File: src/rtl/delay_pipe_drain_pkg.sv
// rtl/delay_pipe_drain_pkg.sv - shared types, defaults and pointer helper for delay_pipe_drain
//
// Purpose: default configuration of the drain block (pipe latency, width,
// FIFO depth), pointer/count types sized for that default configuration,
// and a pointer increment that wraps explicitly so any depth works.
// Ports: none (package).
package delay_pipe_drain_pkg;

  localparam int unsigned N_DEF     = 5;
  localparam int unsigned W_DEF     = 32;
  // N+2 entries let a credit return in time to keep the loop at full rate.
  localparam int unsigned DEPTH_DEF = N_DEF + 2;

  typedef logic [$clog2(DEPTH_DEF)-1:0]   ptr_t;
  typedef logic [$clog2(DEPTH_DEF+1)-1:0] cnt_t;

  // Wraps at depth-1 rather than at a power of two.
  function automatic int unsigned ptr_inc(input int unsigned ptr, input int unsigned depth);
    return (ptr >= depth - 1) ? 0 : ptr + 1;
  endfunction

endpackage

File: src/rtl/delay_pipe_drain_fifo.sv
// rtl/delay_pipe_drain_fifo.sv - DEPTH-entry FIFO capturing the delay-pipe output
//
// Purpose: storage, read/write pointers and occupancy count. The head entry
// is read combinationally; a pushed word becomes visible one cycle later.
// A push while full is only accepted when a pop frees the head slot in the
// same cycle; otherwise it is ignored (the caller flags the overflow).
// Ports:
//   clk, rst   clock, synchronous active-low reset (pointers/count only)
//   push_i     write wdata_i at the tail
//   pop_i      remove the head entry
//   wdata_i    data to write
//   rdata_o    head entry data
//   empty_o    count == 0
//   full_o     count == DEPTH
module delay_pipe_drain_fifo
  import delay_pipe_drain_pkg::*;
#(
  parameter int unsigned W     = W_DEF,
  parameter int unsigned DEPTH = DEPTH_DEF
) (
  input  logic         clk,
  input  logic         rst,
  input  logic         push_i,
  input  logic         pop_i,
  input  logic [W-1:0] wdata_i,
  output logic [W-1:0] rdata_o,
  output logic         empty_o,
  output logic         full_o
);

  localparam int unsigned PW = (DEPTH > 1) ? $clog2(DEPTH) : 1;
  localparam int unsigned CW = $clog2(DEPTH + 1);

  logic [W-1:0]  mem_q [DEPTH];
  logic [PW-1:0] wr_ptr_q, wr_ptr_d;
  logic [PW-1:0] rd_ptr_q, rd_ptr_d;
  logic [CW-1:0] cnt_q, cnt_d;
  logic          wr_en;
  logic          rd_en;

  assign empty_o = (cnt_q == '0);
  assign full_o  = (cnt_q == CW'(DEPTH));
  assign rd_en   = pop_i & ~empty_o;
  // When full, the slot under wr_ptr is the head being popped this cycle,
  // so writing it is safe: the head was already read combinationally.
  assign wr_en   = push_i & (~full_o | rd_en);
  assign rdata_o = mem_q[rd_ptr_q];

  always_comb begin
    wr_ptr_d = wr_ptr_q;
    rd_ptr_d = rd_ptr_q;
    cnt_d    = cnt_q;
    if (wr_en) wr_ptr_d = PW'(ptr_inc(32'(wr_ptr_q), DEPTH));
    if (rd_en) rd_ptr_d = PW'(ptr_inc(32'(rd_ptr_q), DEPTH));
    case ({wr_en, rd_en})
      2'b10:   cnt_d = cnt_q + CW'(1);
      2'b01:   cnt_d = cnt_q - CW'(1);
      default: cnt_d = cnt_q;
    endcase
  end

  always_ff @(posedge clk) begin
    if (!rst) begin
      wr_ptr_q <= '0;
      rd_ptr_q <= '0;
      cnt_q    <= '0;
    end else begin
      wr_ptr_q <= wr_ptr_d;
      rd_ptr_q <= rd_ptr_d;
      cnt_q    <= cnt_d;
    end
  end

  // Storage is deliberately not reset; contents are don't-care while empty.
  always_ff @(posedge clk) begin
    if (wr_en) mem_q[wr_ptr_q] <= wdata_i;
  end

endmodule

File: src/rtl/delay_pipe_drain.sv
// rtl/delay_pipe_drain.sv - credit-gated drain FIFO at the output of a fixed-latency delay pipe
//
// Purpose: captures every word leaving a non-stallable delay pipe into a
// FIFO and presents it on a valid/ready interface. A credit counter, one
// credit per FIFO entry, gates the issuer so each word in flight has a slot.
// Ports:
//   clk, rst    clock, synchronous active-low reset
//   issue_vld   issuer wants to launch a word into the delay pipe
//   issue_rdy   a credit is available
//   in, in_vld  delay-pipe output (no backpressure)
//   out,out_vld FIFO head / non-empty
//   out_rdy     consumer accepts the head
//   credits_r   current credit count
//   ovf_r       sticky: push arrived while full with no pop
//   err_r       sticky: issue_vld seen without a credit
module delay_pipe_drain
  import delay_pipe_drain_pkg::*;
#(
  parameter int unsigned N     = N_DEF,
  parameter int unsigned W     = W_DEF,
  parameter int unsigned DEPTH = N + 2
) (
  input  logic                       clk,
  input  logic                       rst,
  input  logic                       issue_vld,
  output logic                       issue_rdy,
  input  logic [W-1:0]               in,
  input  logic                       in_vld,
  output logic [W-1:0]               out,
  output logic                       out_vld,
  input  logic                       out_rdy,
  output logic [$clog2(DEPTH+1)-1:0] credits_r,
  output logic                       ovf_r,
  output logic                       err_r
);

  localparam int unsigned CW = $clog2(DEPTH + 1);

  logic [CW-1:0] credits_q, credits_d;
  logic          ovf_q, ovf_d;
  logic          err_q, err_d;
  logic          issue;
  logic          pop;
  logic          fifo_empty;
  logic          fifo_full;

  assign issue_rdy = (credits_q != '0);
  assign issue     = issue_vld & issue_rdy;
  assign pop       = out_vld & out_rdy;
  assign out_vld   = ~fifo_empty;

  always_comb begin
    // A popped slot becomes a credit one cycle later, through the register.
    credits_d = credits_q - CW'(issue) + CW'(pop);
    ovf_d     = ovf_q | (in_vld & fifo_full & ~pop);
    err_d     = err_q | (issue_vld & ~issue_rdy);
  end

  always_ff @(posedge clk) begin
    if (!rst) begin
      credits_q <= CW'(DEPTH);
      ovf_q     <= 1'b0;
      err_q     <= 1'b0;
    end else begin
      credits_q <= credits_d;
      ovf_q     <= ovf_d;
      err_q     <= err_d;
    end
  end

  assign credits_r = credits_q;
  assign ovf_r     = ovf_q;
  assign err_r     = err_q;

  delay_pipe_drain_fifo #(
    .W     (W),
    .DEPTH (DEPTH)
  ) u_fifo (
    .clk     (clk),
    .rst     (rst),
    .push_i  (in_vld),
    .pop_i   (pop),
    .wdata_i (in),
    .rdata_o (out),
    .empty_o (fifo_empty),
    .full_o  (fifo_full)
  );

endmodule
File: config.mk
export PLATFORM = ihp-sg13g2
export DESIGN_NAME = delay_pipe_drain
export DESIGN_NICKNAME = d
export VERILOG_FILES = /design/src/rtl/delay_pipe_drain_pkg.sv /design/src/rtl/delay_pipe_drain_fifo.sv /design/src/rtl/delay_pipe_drain.sv
export SDC_FILE = /design/constraint.sdc
export NUM_CORES = 1
export LEC_CHECK = 0
export BUFFER_PORTS_ARGS = -buffer_cell sg13g2_buf_2
export CAP_MARGIN = 40
export CORE_AREA = 18 18 274 150
export DETAILED_ROUTE_END_ITERATION = 8
export DIE_AREA = 0 0 292 168
export PLACE_DENSITY = 0.84
export RECOVER_POWER = 100
export SYNTH_ARGS = -nofsm -noshare
export SYNTH_HDL_FRONTEND = slang
export SYNTH_SLANG_ARGS = --single-unit
File: constraint.sdc
create_clock -name clk -period 2.5 [get_ports clk]
set_input_delay 0.5 -clock clk [delete_from_list [all_inputs] [get_ports clk]]
set_output_delay 0.5 -clock clk [all_outputs]
set_load 0.05 [all_outputs]
# Yosys cells after proc, flatten, opt, wreduce, memory -nomap -nowiden
# Memories as Yosys holds them, arrays and structs flattened. A register that Yosys moved wholly into a read port is not among the register bits.
# Cells that the tools add are included.
[word_totals]
register_bits = 14
ramBits = 224
inputBits = 37
output_inout_bits = 39
word_cells = 42
memories = 1
[classes]
addsub = 6
n_lt_le_gt_ge = 2
n_eq_ne = 3
mux = 7
bitwise_logic = 14
reduce_logical = 3
[memory_table]
columns = ["name", "words", "width", "rd", "rd_ports_with_merged_regs", "wr", "line", "rtl"]
rows = [
  ["u_fifo.mem_q", 7, 32, 1, 1, 1, "delay_pipe_drain_fifo.sv:34", "logic [W-1:0] mem_q [DEPTH];"],
]
[ops]
columns = ["operator", "n"]
rows = [
  ["two-way mux 3 bit", 4],
  ["adder 3 x 1 -> 3 bit, second input constant", 3],
  ["bitwise AND 1 bit", 7],
  ["greater-or-equal comparator 3 bit, second input constant", 2],
  ["case mux 3 bit (2 select lines)", 1],
  ["inverter 1 bit", 4],
  ["adder 3 x 1 -> 3 bit", 1],
  ["equality test 3 bit, second input constant", 1],
  ["logical NOT 3 bit", 1],
  ["bitwise OR 1 bit", 3],
  ["nonzero test 3 bit", 1],
  ["subtractor 3 x 1 -> 3 bit", 1],
  ["subtractor 3 x 1 -> 3 bit, second input constant", 1],
  ["equality test 2 x 1 -> 1 bit, second input constant", 1],
  ["equality test 2 bit, second input constant", 1],
  ["two-way mux 1 bit", 2],
  ["nonzero test 2 bit", 1],
]

# Longest topological paths before layout
# Gate-level depths: netlist of the first run.
[depth]
word_depth = 8
depth_mapped = 8
depth_no_buf = 4

# Hierarchy
# Synthesis of the first run repeated with hierarchy kept, for this count alone.
[hier_totals]
cells_unflattened = 846
area_unflattened_um2 = 21161.3
[modules_own_cells]
columns = ["module", "instances", "cells_per_inst", "area_per_inst_um2", "seq_area_each_um2"]
rows = [
  ["delay_pipe_drain_fifo", 1, 808, 20604.3, 11561.4],
  ["delay_pipe_drain", 1, 38, 557.0, 244.9],
]

# Least setup slack after synthesis of the first run
# Ideal clock, no wire load.
[synth_timing]
path_kind = "reg2out"
start = "reg (tool-made name)"
end = "out out[10]"
arrival_time_ps = 1146
t_required_ps = 2000
path_slack_ps = 854
stages_incl_launch_ff = 5
path_buffers = 2
cell_sequence = "dfrbpq_1 -> buf_1 -> buf_1 -> mux4_1 -> mux2_1"
[synth_lines]
columns = ["element", "line", "rtl"]
rows = [
  ["end: declaration", "delay_pipe_drain.sv:29", "output logic [W-1:0] out,"],
]

==> impl_metrics.yaml, run 1 <==
worst_setup_path:
  worstPathMaxFanout: 8
  crit_required_ns: 2.00
  end_kind: "output port"
  critPathTopFamily: "buffers and inverters"
  crit_path_frequent_cell: "buf_1"
  crit_slowest_cell: "buf_1"
  critical_path_class: "reg -> out"
  startpoint_type: "flop"
  crit_chain: "buf_1 > buf_1 > buf_1 > mux4_1 > mux2_1 > buf_2"
  slowest_delay_ns: 0.27
  critPathArrivalTime_ns: 1.67
  critPathBufInv: 4
yosys:
  ys_top_cells_by_count: "dfrbpq_1 (241), mux2_1 (186), mux2_2 (74)"
  synth-seq-cells: 241
  syn_inst: 833
  yosysMostFrequentCell: "dfrbpq_1"
  syn-cell-area_sq_um: 20700
  synth.area.top_cells: "dfrbpq_1 (57%), mux2_1 (16%), mux2_2 (7.1%)"
  yosys_warnings: 1
  synth.largest_area_cell: "dfrbpq_1"
  yosys_most_used_dff: "dfrbpq_1"
  postSynthAreaPerCell_sq_um: 24.9
  synth_top_area_share_pct: 57.0
  ys_types: 32
  yosysSeqAreaShare_pct: 57.0
pwr:
  power_per_cell_area_nw_per_um2: 450
  power_switching_uw: 2000
  vdd_drop_max_mv: 4.64
  p_clk_share_pct: 30.1
  total_power_uw: 11000
  comb_power_share_pct: 12.4
  switching_share_pct: 18.3
  p_leak_uw: 0.707
  pwr-share-seq_pct: 57.4
  p_int_uw: 8960
drt:
  drt-total-wl_um: 33400
  drtIter0Drc: 256
  avgRoutedWirePerCell_um: 28.3
  ant_nets: 0
  wl_metal2_um: 17000
  route.metal4.wl_um: 250
  route.detailed.drc: 0
  vias: 6718
  highest_layer: "Metal4"
  first_pass_iters: 4
  metal3WireLength_um: 16100
  drt-vias-per-instance: 5.69
sta:
  max_freq_mhz: 461
  fin_tns_setup_ns: 0
  setup_viol: 0
  hold_viol: 0
  drv_fanout: 0
  final_max_slew_viol_count: 0
  worstMarginPinSlew_ns: 0.652
  timing.final.crit_period_ns: 2.17
  period_share_pct: 86.8
  rsz0062_at_grt: "no"
  max-slew-margin-rel_pct: 74.0
  finalClockSkew_ns: 0.00651
grt:
  grt_first_pass_wirelength_um: 52600
  grt_max_degree: 9
  antenna_found_initial: 0
  grt_overflow: 0
  grt_pass1_vias: 7336
  grtUsageTotal_pct: 9.07
cells_and_area:
  drive_gt1_share_pct: 13.3
  fill_cells: 1319
  syn2layout_area_growth_pct: 17.6
  antenna_cells: 0
  nNetsFinal: 1216
die:
  dieArea_sq_um: 49100
  rows: 34
  pin_count: 76
  taps: 0
  die_width_um: 292
  die_h_um: 168
  core_area_sq_um: 32800
  initial_core_util_pct: 63.1
clock_tree:
  cts_resized: 0
  root_buffer: "buf_8"
  cts_setup_buffers: 0
  tritoncts: "done"
  cts_hold_buf: 0
  clockBufferDepth: 3
  cts_buffers: 40
  clk_pin_slew_ns: 0.02
  clk_latency_ns: 0.29
  htree_levels: 3
  clock-sinks: 241
placed_design:
  numPortBuffers: 75
  dp_hpwl_um: 25000
  gp_congestion: 0.471
worst_hold_path:
  min_path_type: "reg -> reg"
run:
  maxCapViolCount: 0
run_status:
  outcome: "completed"
-- power by group through the flow --
stage	logic, uW	clock network [uW]	registers [uW]
finish	1360	3300	6300
global route	1480	3460	6350
CTS	1400	3320	6310
detailed placement	1390	0	6340
global placement	1360	0	6320
floorplan	1160	0	6230
-- through the flow --
| stage | utilization [%] | setup WS, ns | std cells | cell area [sq um] | hold slack, ns |
|---|---|---|---|---|---|
| 5_1_grt | 74.2 | 0.194 | 1180 | 24400 | 0.292 |
| 3_3_place_gp | 69.5 | 0.599 | 1137 | 22800 | 0.273 |
| 2_1_floorplan | - | 0.854 | 1073 | 22400 | 0.290 |
| 3_5_place_dp | 69.5 | 0.573 | 1137 | 22800 | 0.279 |
| 6_report | 74.2 | 0.331 | 1180 | 24400 | 0.279 |
| 4_1_cts | 74.7 | 0.399 | 1180 | 24500 | 0.285 |
-- flip-flops by register name, summed over array words and instances (netlist names), named ones only --
register / flops
u_fifo.wr_ptr_q: 3
u_fifo.mem_q: 224
credits_r: 3
u_fifo.cnt_q: 3
u_fifo.rd_ptr_q: 3
ovf_r: 1
err_r: 1
-- metal layers --
metal   global-route usage [%]  vias to the layer above
Metal5                       0                        -
Metal4                       0                        0
Metal3                    15.9                       65
Metal2                    20.8                     3039
Metal1                       -                     3614
-- cell type report --
cell class	count	area, sq um	share of cell area [%]
clock buffer	42	1710	7.02
sequential	241	11800	48.5
multi-input combinational	487	7810	32.1
clock inverter	1	5.44	0.0224
inverter	11	61.7	0.253
timing repair buffer	157	1210	4.97
tie	241	1750	7.18
-- worst register-to-register path, delay by kind of cell (launching register included) --
family                 cells  stage delay (ns)
flip-flops                 1             0.23
buffers and inverters      2             0.53
multiplexers               1             0.19
AND/OR/NAND/NOR            2             0.58
AO/OA/AOI/OAI              1             0.20
-- cells in the final DEF (no fill, tap or decap), types with 2 or more instances in the layout --
| master | netlist | layout |
|---|---|---|
| dfrbpq_1 | 241 | 241 |
| tiehi | 1 | 241 |
| mux2_1 | 186 | 186 |
| buf_1 | 63 | 118 |
| mux2_2 | 74 | 74 |
| a21oi_1 | 43 | 44 |
| o21ai_1 | 43 | 43 |
| nand2_1 | 39 | 39 |
| buf_2 | 12 | 39 |
| nor2b_1 | 34 | 34 |
| buf_16 | 0 | 33 |
| mux4_1 | 32 | 32 |
| inv_1 | 10 | 11 |
| buf_8 | 16 | 9 |
| nor2_1 | 6 | 6 |
| and2_1 | 4 | 4 |
| nor4_1 | 0 | 4 |
| nor3_1 | 3 | 3 |
| nand4_1 | 3 | 3 |
| nand2b_1 | 3 | 3 |
| a21o_1 | 2 | 2 |
| nand3_1 | 2 | 2 |
-- kinds of logic (layout without fill, tap and decap cells) --
family / count (synthesis) / in the layout / share of synthesized area, %
buffers and inverters: 104 / 211 / 4.99
multiplexers: 292 / 292 / 29.3
AND/OR/NAND/NOR: 103 / 103 / 4.48
AO/OA/AOI/OAI: 91 / 91 / 4.08
flip-flops: 241 / 241 / 57.0
XOR/XNOR: 1 / 1 / 0.0701
other: 1 / 241 / 0.0351
-- final timing paths --
check                           cells past startpoint       startpoint             endpoint  slack [ns]
worst min-delay path                                2            err_r                err_r        0.28
worst max register to register                      6  u_fifo.cnt_q[1]  u_fifo.mem_q[3][30]        0.66
worst max-delay path                                6             flop              out[29]        0.33
worst min register to register                      2            err_r                err_r        0.28
(Power assumes the default switching activity.)
==> run 2, diff against run 1 <==
--- a/config.mk
+++ b/config.mk
@@ -7,10 +7,10 @@
 export LEC_CHECK = 0
 export BUFFER_PORTS_ARGS = -buffer_cell sg13g2_buf_2
 export CAP_MARGIN = 40
-export CORE_AREA = 18 18 274 150
+export CORE_AREA = 18 18 323 174
 export DETAILED_ROUTE_END_ITERATION = 8
-export DIE_AREA = 0 0 292 168
-export PLACE_DENSITY = 0.84
+export DIE_AREA = 0 0 341 192
+export PLACE_DENSITY = 0.62
 export RECOVER_POWER = 100
 export SYNTH_ARGS = -nofsm -noshare
 export SYNTH_HDL_FRONTEND = slang
==> run 2 against run 1 <==
Compared with the run above: sequential share of layout area is 0.52 points lower; clock power is 10% higher; highest routed layer unchanged; critical path depth stayed put; sequential power hardly changed; first-iteration DRC count is 33% lower; design area is 1.1% higher; via count is 1.3% lower; combinational power hardly changed; core utilization is 22 points lower; non-clock buffer count is 6 higher.
==> impl_metrics.yaml, run 2 (synthesis results as in run 1) <==
run_status:
  outcome: "completed"
grt:
  grt_max_degree: 9
  grt_first_pass_wirelength_um: 53600
  grt_pass1_vias: 7515
  grtUsageTotal_pct: 7.10
  antenna_found_initial: 0
  grt_overflow: 0
worst_setup_path:
  critPathBufInv: 4
  crit_chain: "buf_1 > buf_1 > buf_1 > mux4_1 > mux2_1 > buf_1"
  worstPathMaxFanout: 8
  end_kind: "output port"
  slowest_delay_ns: 0.28
  crit_path_frequent_cell: "buf_1"
  startpoint_type: "flop"
  critPathTopFamily: "buffers and inverters"
  critPathArrivalTime_ns: 1.68
  critical_path_class: "reg -> out"
  crit_required_ns: 2.00
  crit_slowest_cell: "dfrbpq_1"
die:
  pin_count: 76
  die_h_um: 192
  die_width_um: 341
  rows: 41
  core_area_sq_um: 47200
  dieArea_sq_um: 65500
  taps: 0
  initial_core_util_pct: 43.9
sta:
  drv_fanout: 0
  max-slew-margin-rel_pct: 71.2
  hold_viol: 0
  max_freq_mhz: 459
  finalClockSkew_ns: 0.00422
  setup_viol: 0
  rsz0062_at_grt: "no"
  period_share_pct: 87.1
  final_max_slew_viol_count: 0
  worstMarginPinSlew_ns: 0.722
  whs_ns: 0.286
  fin_tns_setup_ns: 0
  timing.final.crit_period_ns: 2.18
cells_and_area:
  finalInstanceArea_sq_um: 24600
  fin_util_pct: 52.2
  seqCellArea_sq_um: 11800
  antenna_cells: 0
  nNetsFinal: 1222
  regMostFlops: "u_fifo.mem_q"
  drive_gt1_share_pct: 13.7
  multi_input_area_sq_um: 7810
  layout_common_cells: "dfrbpq_1 (241), tiehi (241), mux2_1 (186)"
  largest_reg_flops: 224
  syn2layout_area_growth_pct: 18.9
  fill_cells: 2521
drt:
  drtIter0Drc: 172
  vias: 6634
  ant_nets: 0
  route.detailed.drc: 0
  drt-total-wl_um: 35000
  first_pass_iters: 5
  avgRoutedWirePerCell_um: 29.5
  drt-vias-per-instance: 5.59
placed_design:
  numPortBuffers: 75
  dp_hpwl_um: 25900
  dpl_cell_area_sq_um: 22900
  gp_congestion: 0.456
clock_tree:
  cts_resized: 0
  clock-sinks: 241
  cts_hold_buf: 0
  clk_pin_slew_ns: 0.02
  tritoncts: "done"
  clk_latency_ns: 0.26
  cts_setup_buffers: 0
  root_buffer: "buf_16"
  cts_buffers: 40
  clockBufferDepth: 3
  htree_levels: 3
run:
  maxCapViolCount: 0
pwr:
  power_per_cell_area_nw_per_um2: 459
  p_leak_uw: 1.57
  vdd_drop_max_mv: 4.39
worst_hold_path:
  min_path_type: "reg -> reg"
==> run 2: per-stage QoR <==
step           cells  worst slack, ns  power [uW]
2_1_floorplan   1073            0.854        7390
3_3_place_gp    1143            0.537        7720
3_5_place_dp    1143            0.501        7730
4_1_cts         1186            0.345       11400
5_1_grt         1186            0.149       11700
6_report        1186            0.321       11300
==> run 2: final timing paths <==
path | startpoint | to | slack (ns) | cells past startpoint
min reg2reg | err_r | err_r | 0.29 | 2
max | flop | out[10] | 0.32 | 6
min | err_r | err_r | 0.29 | 2
max reg2reg | u_fifo.cnt_q[0] | u_fifo.mem_q[4][8] | 0.61 | 5
==> run 2: power breakdown <==
part	internal [uW]	switching (uW)	total (uW)
logic	741	635	1380
registers	6050	235	6290
clock network	2450	1200	3640
==> run 2: worst register-to-register path, stage by stage, from the launching register on <==
cell	delay, ns
dfrbpq_1	0.22
and2_1	0.12
a21o_1	0.20
nor4_1	0.59
buf_1	0.40
mux2_2	0.25
==> run 2: metal layers <==
metal / routed length (um) / track usage [%] / vias to the layer above
Metal3: 18200 / 13.7 / 32
Metal1: - / - / 3635
Metal2: 16600 / 14.7 / 2967
Metal4: 204 / 0 / 0
Metal5: 0 / 0 / -
==> run 2: final cells by class <==
type	count	share of cell area, %
clock buffers	42	7.74
clock inverters	1	0.0221
inverters	11	0.251
multi-input cells	487	31.7
flip-flops and latches	241	48.0
tie cells	241	7.11
repair buffers	163	5.19
==> run 3, diff against run 2 <==
--- a/config.mk
+++ b/config.mk
@@ -5,13 +5,13 @@
 export SDC_FILE = /design/constraint.sdc
 export NUM_CORES = 1
 export LEC_CHECK = 0
-export BUFFER_PORTS_ARGS = -buffer_cell sg13g2_buf_2
+export BUFFER_PORTS_ARGS = -buffer_cell sg13g2_buf_1
 export CAP_MARGIN = 40
 export CORE_AREA = 18 18 323 174
 export DETAILED_ROUTE_END_ITERATION = 8
 export DIE_AREA = 0 0 341 192
 export PLACE_DENSITY = 0.62
-export RECOVER_POWER = 100
+export RECOVER_POWER = 25
 export SYNTH_ARGS = -nofsm -noshare
 export SYNTH_HDL_FRONTEND = slang
 export SYNTH_SLANG_ARGS = --single-unit
==> run 3 against run 2 <==
Compared with the run above: clock skew about the same; sequential share of layout area unchanged; sequential power about the same; first-iteration DRC count is 6.4% higher.
==> impl_metrics.yaml, run 3 (synthesis results as in run 1) <==
run_status:
  outcome: "completed"
worst_setup_path:
  critPathArrivalTime_ns: 2.33
  worstReg2RegStart: "u_fifo.cnt_q[0]"
  startpoint_type: "input port"
  r2r_slack_ns: 0.42
  end_kind: "flop"
  critical_path_class: "in -> reg"
  crit_required_ns: 2.63
  rr_worst_depth: 5
  worstPathMaxFanout: 8
  r2r_end: "u_fifo.mem_q[4][2]"
clock_tree:
  htree_levels: 3
  clock-sinks: 241
  clockBufferDepth: 3
  cts_buffers: 40
  cts_hold_buf: 0
  root_buffer: "buf_16"
  clk_latency_ns: 0.25
  cts_setup_buffers: 0
  tritoncts: "done"
  clk_pin_slew_ns: 0.02
  cts_resized: 0
cells_and_area:
  largest_reg_flops: 224
  syn2layout_area_growth_pct: 18.9
  finalInstanceArea_sq_um: 24600
  nNetsFinal: 1218
  layout_common_cells: "dfrbpq_1 (241), tiehi (241), mux2_1 (186)"
  fin_util_pct: 52.2
  antenna_cells: 0
  seqCellArea_sq_um: 11800
  drive_gt1_share_pct: 12.0
  fill_cells: 2498
  regMostFlops: "u_fifo.mem_q"
  multi_input_area_sq_um: 7820
worst_hold_path:
  min_path_type: "reg -> reg"
  min_path_cells: 2
  hp-start: "err_r"
  min_to: "err_r"
sta:
  timing.final.crit_period_ns: 2.20
  fin_tns_setup_ns: 0
  period_share_pct: 88.1
  finalClockSkew_ns: 0.00385
  drv_fanout: 0
  max-slew-margin-rel_pct: 59.7
  max_freq_mhz: 454
  rsz0062_at_grt: "no"
  final_max_slew_viol_count: 0
  setup_viol: 0
  hold_viol: 0
  worstMarginPinSlew_ns: 1.01
  post-route-worst-setup-slack_ns: 0.297
die:
  core_area_sq_um: 47200
  dieArea_sq_um: 65500
  die_width_um: 341
  die_h_um: 192
  pin_count: 76
  initial_core_util_pct: 43.9
  rows: 41
  taps: 0
drt:
  wl_metal2_um: 16500
  vias: 6556
  drt-vias-per-instance: 5.55
  first_pass_iters: 4
  route.detailed.drc: 0
  metal3WireLength_um: 17600
  avgRoutedWirePerCell_um: 29.0
  route.metal4.wl_um: 134
  drt-total-wl_um: 34300
  drtIter0Drc: 183
  ant_nets: 0
grt:
  grt_first_pass_wirelength_um: 52500
  grt_overflow: 0
  grt_pass1_vias: 7403
  antenna_found_initial: 0
  grtUsageTotal_pct: 6.90
  grt_max_degree: 9
pwr:
  power_per_cell_area_nw_per_um2: 458
  p_leak_uw: 1.58
  vdd_drop_max_mv: 9.24
placed_design:
  numPortBuffers: 75
  gp_congestion: 0.458
  dp_hpwl_um: 25700
  pre_cts_ws_ns: 0.313
  dpl_cell_area_sq_um: 22700
run:
  maxCapViolCount: 0
==> run 3: cell types whose count changed in the layout (fill, tap and decap cells not counted), sizes merged <==
cell,delta
buf,-4
==> run 3: layout make-up <==
cell class	count	area share, %
Multi-Input combinational cell	487	31.8
Clock buffer	42	7.74
Timing Repair Buffer	159	5.15
Inverter	11	0.251
Tie cell	241	7.11
Sequential cell	241	48.0
Clock inverter	1	0.0221
==> run 3: stage by stage <==
step / total power (uW) / hold slack [ns] / std cells
final: 11300 / 0.284 / 1182
after global routing: 11600 / 0.309 / 1182
after global placement: 7690 / 0.279 / 1139
after floorplan: 7390 / 0.290 / 1073
after CTS: 11300 / 0.292 / 1182
after detailed placement: 7710 / 0.285 / 1139
==> run 3: where the power goes <==
group | internal, uW | total, uW | switching (uW)
registers | 6050 | 6280 | 229
clock network | 2450 | 3630 | 1180
logic | 739 | 1370 | 633
total | 9240 | 11300 | 2040
==> run 3: worst max path at each step <==
stage | start | endpoint | cells after the start
6_report | out_rdy | u_fifo.mem_q[4][2] | 6
5_1_grt | flop | out[17] | 6
4_1_cts | flop | out[17] | 6
3_5_place_dp | out_rdy | u_fifo.mem_q[1][7] | 6
3_3_place_gp | out_rdy | u_fifo.mem_q[5][17] | 6
2_1_floorplan | flop | out[10] | 4
==> run 3: layer usage <==
metal | vias to the layer above | global-route usage [%] | share of wire, %
Metal1 | 3623 | - | -
Metal4 | 0 | 0 | 0.39
Metal5 | - | 0 | 0
Metal2 | 2905 | 14.6 | 48
Metal3 | 28 | 13.1 | 51
==> run 3: critical path, stage by stage <==
cell and delay [ns]:
buf_1 0.13, nor2b_1 0.09, a21o_1 0.22, nor4_1 0.80
buf_1 0.37, mux2_1 0.22
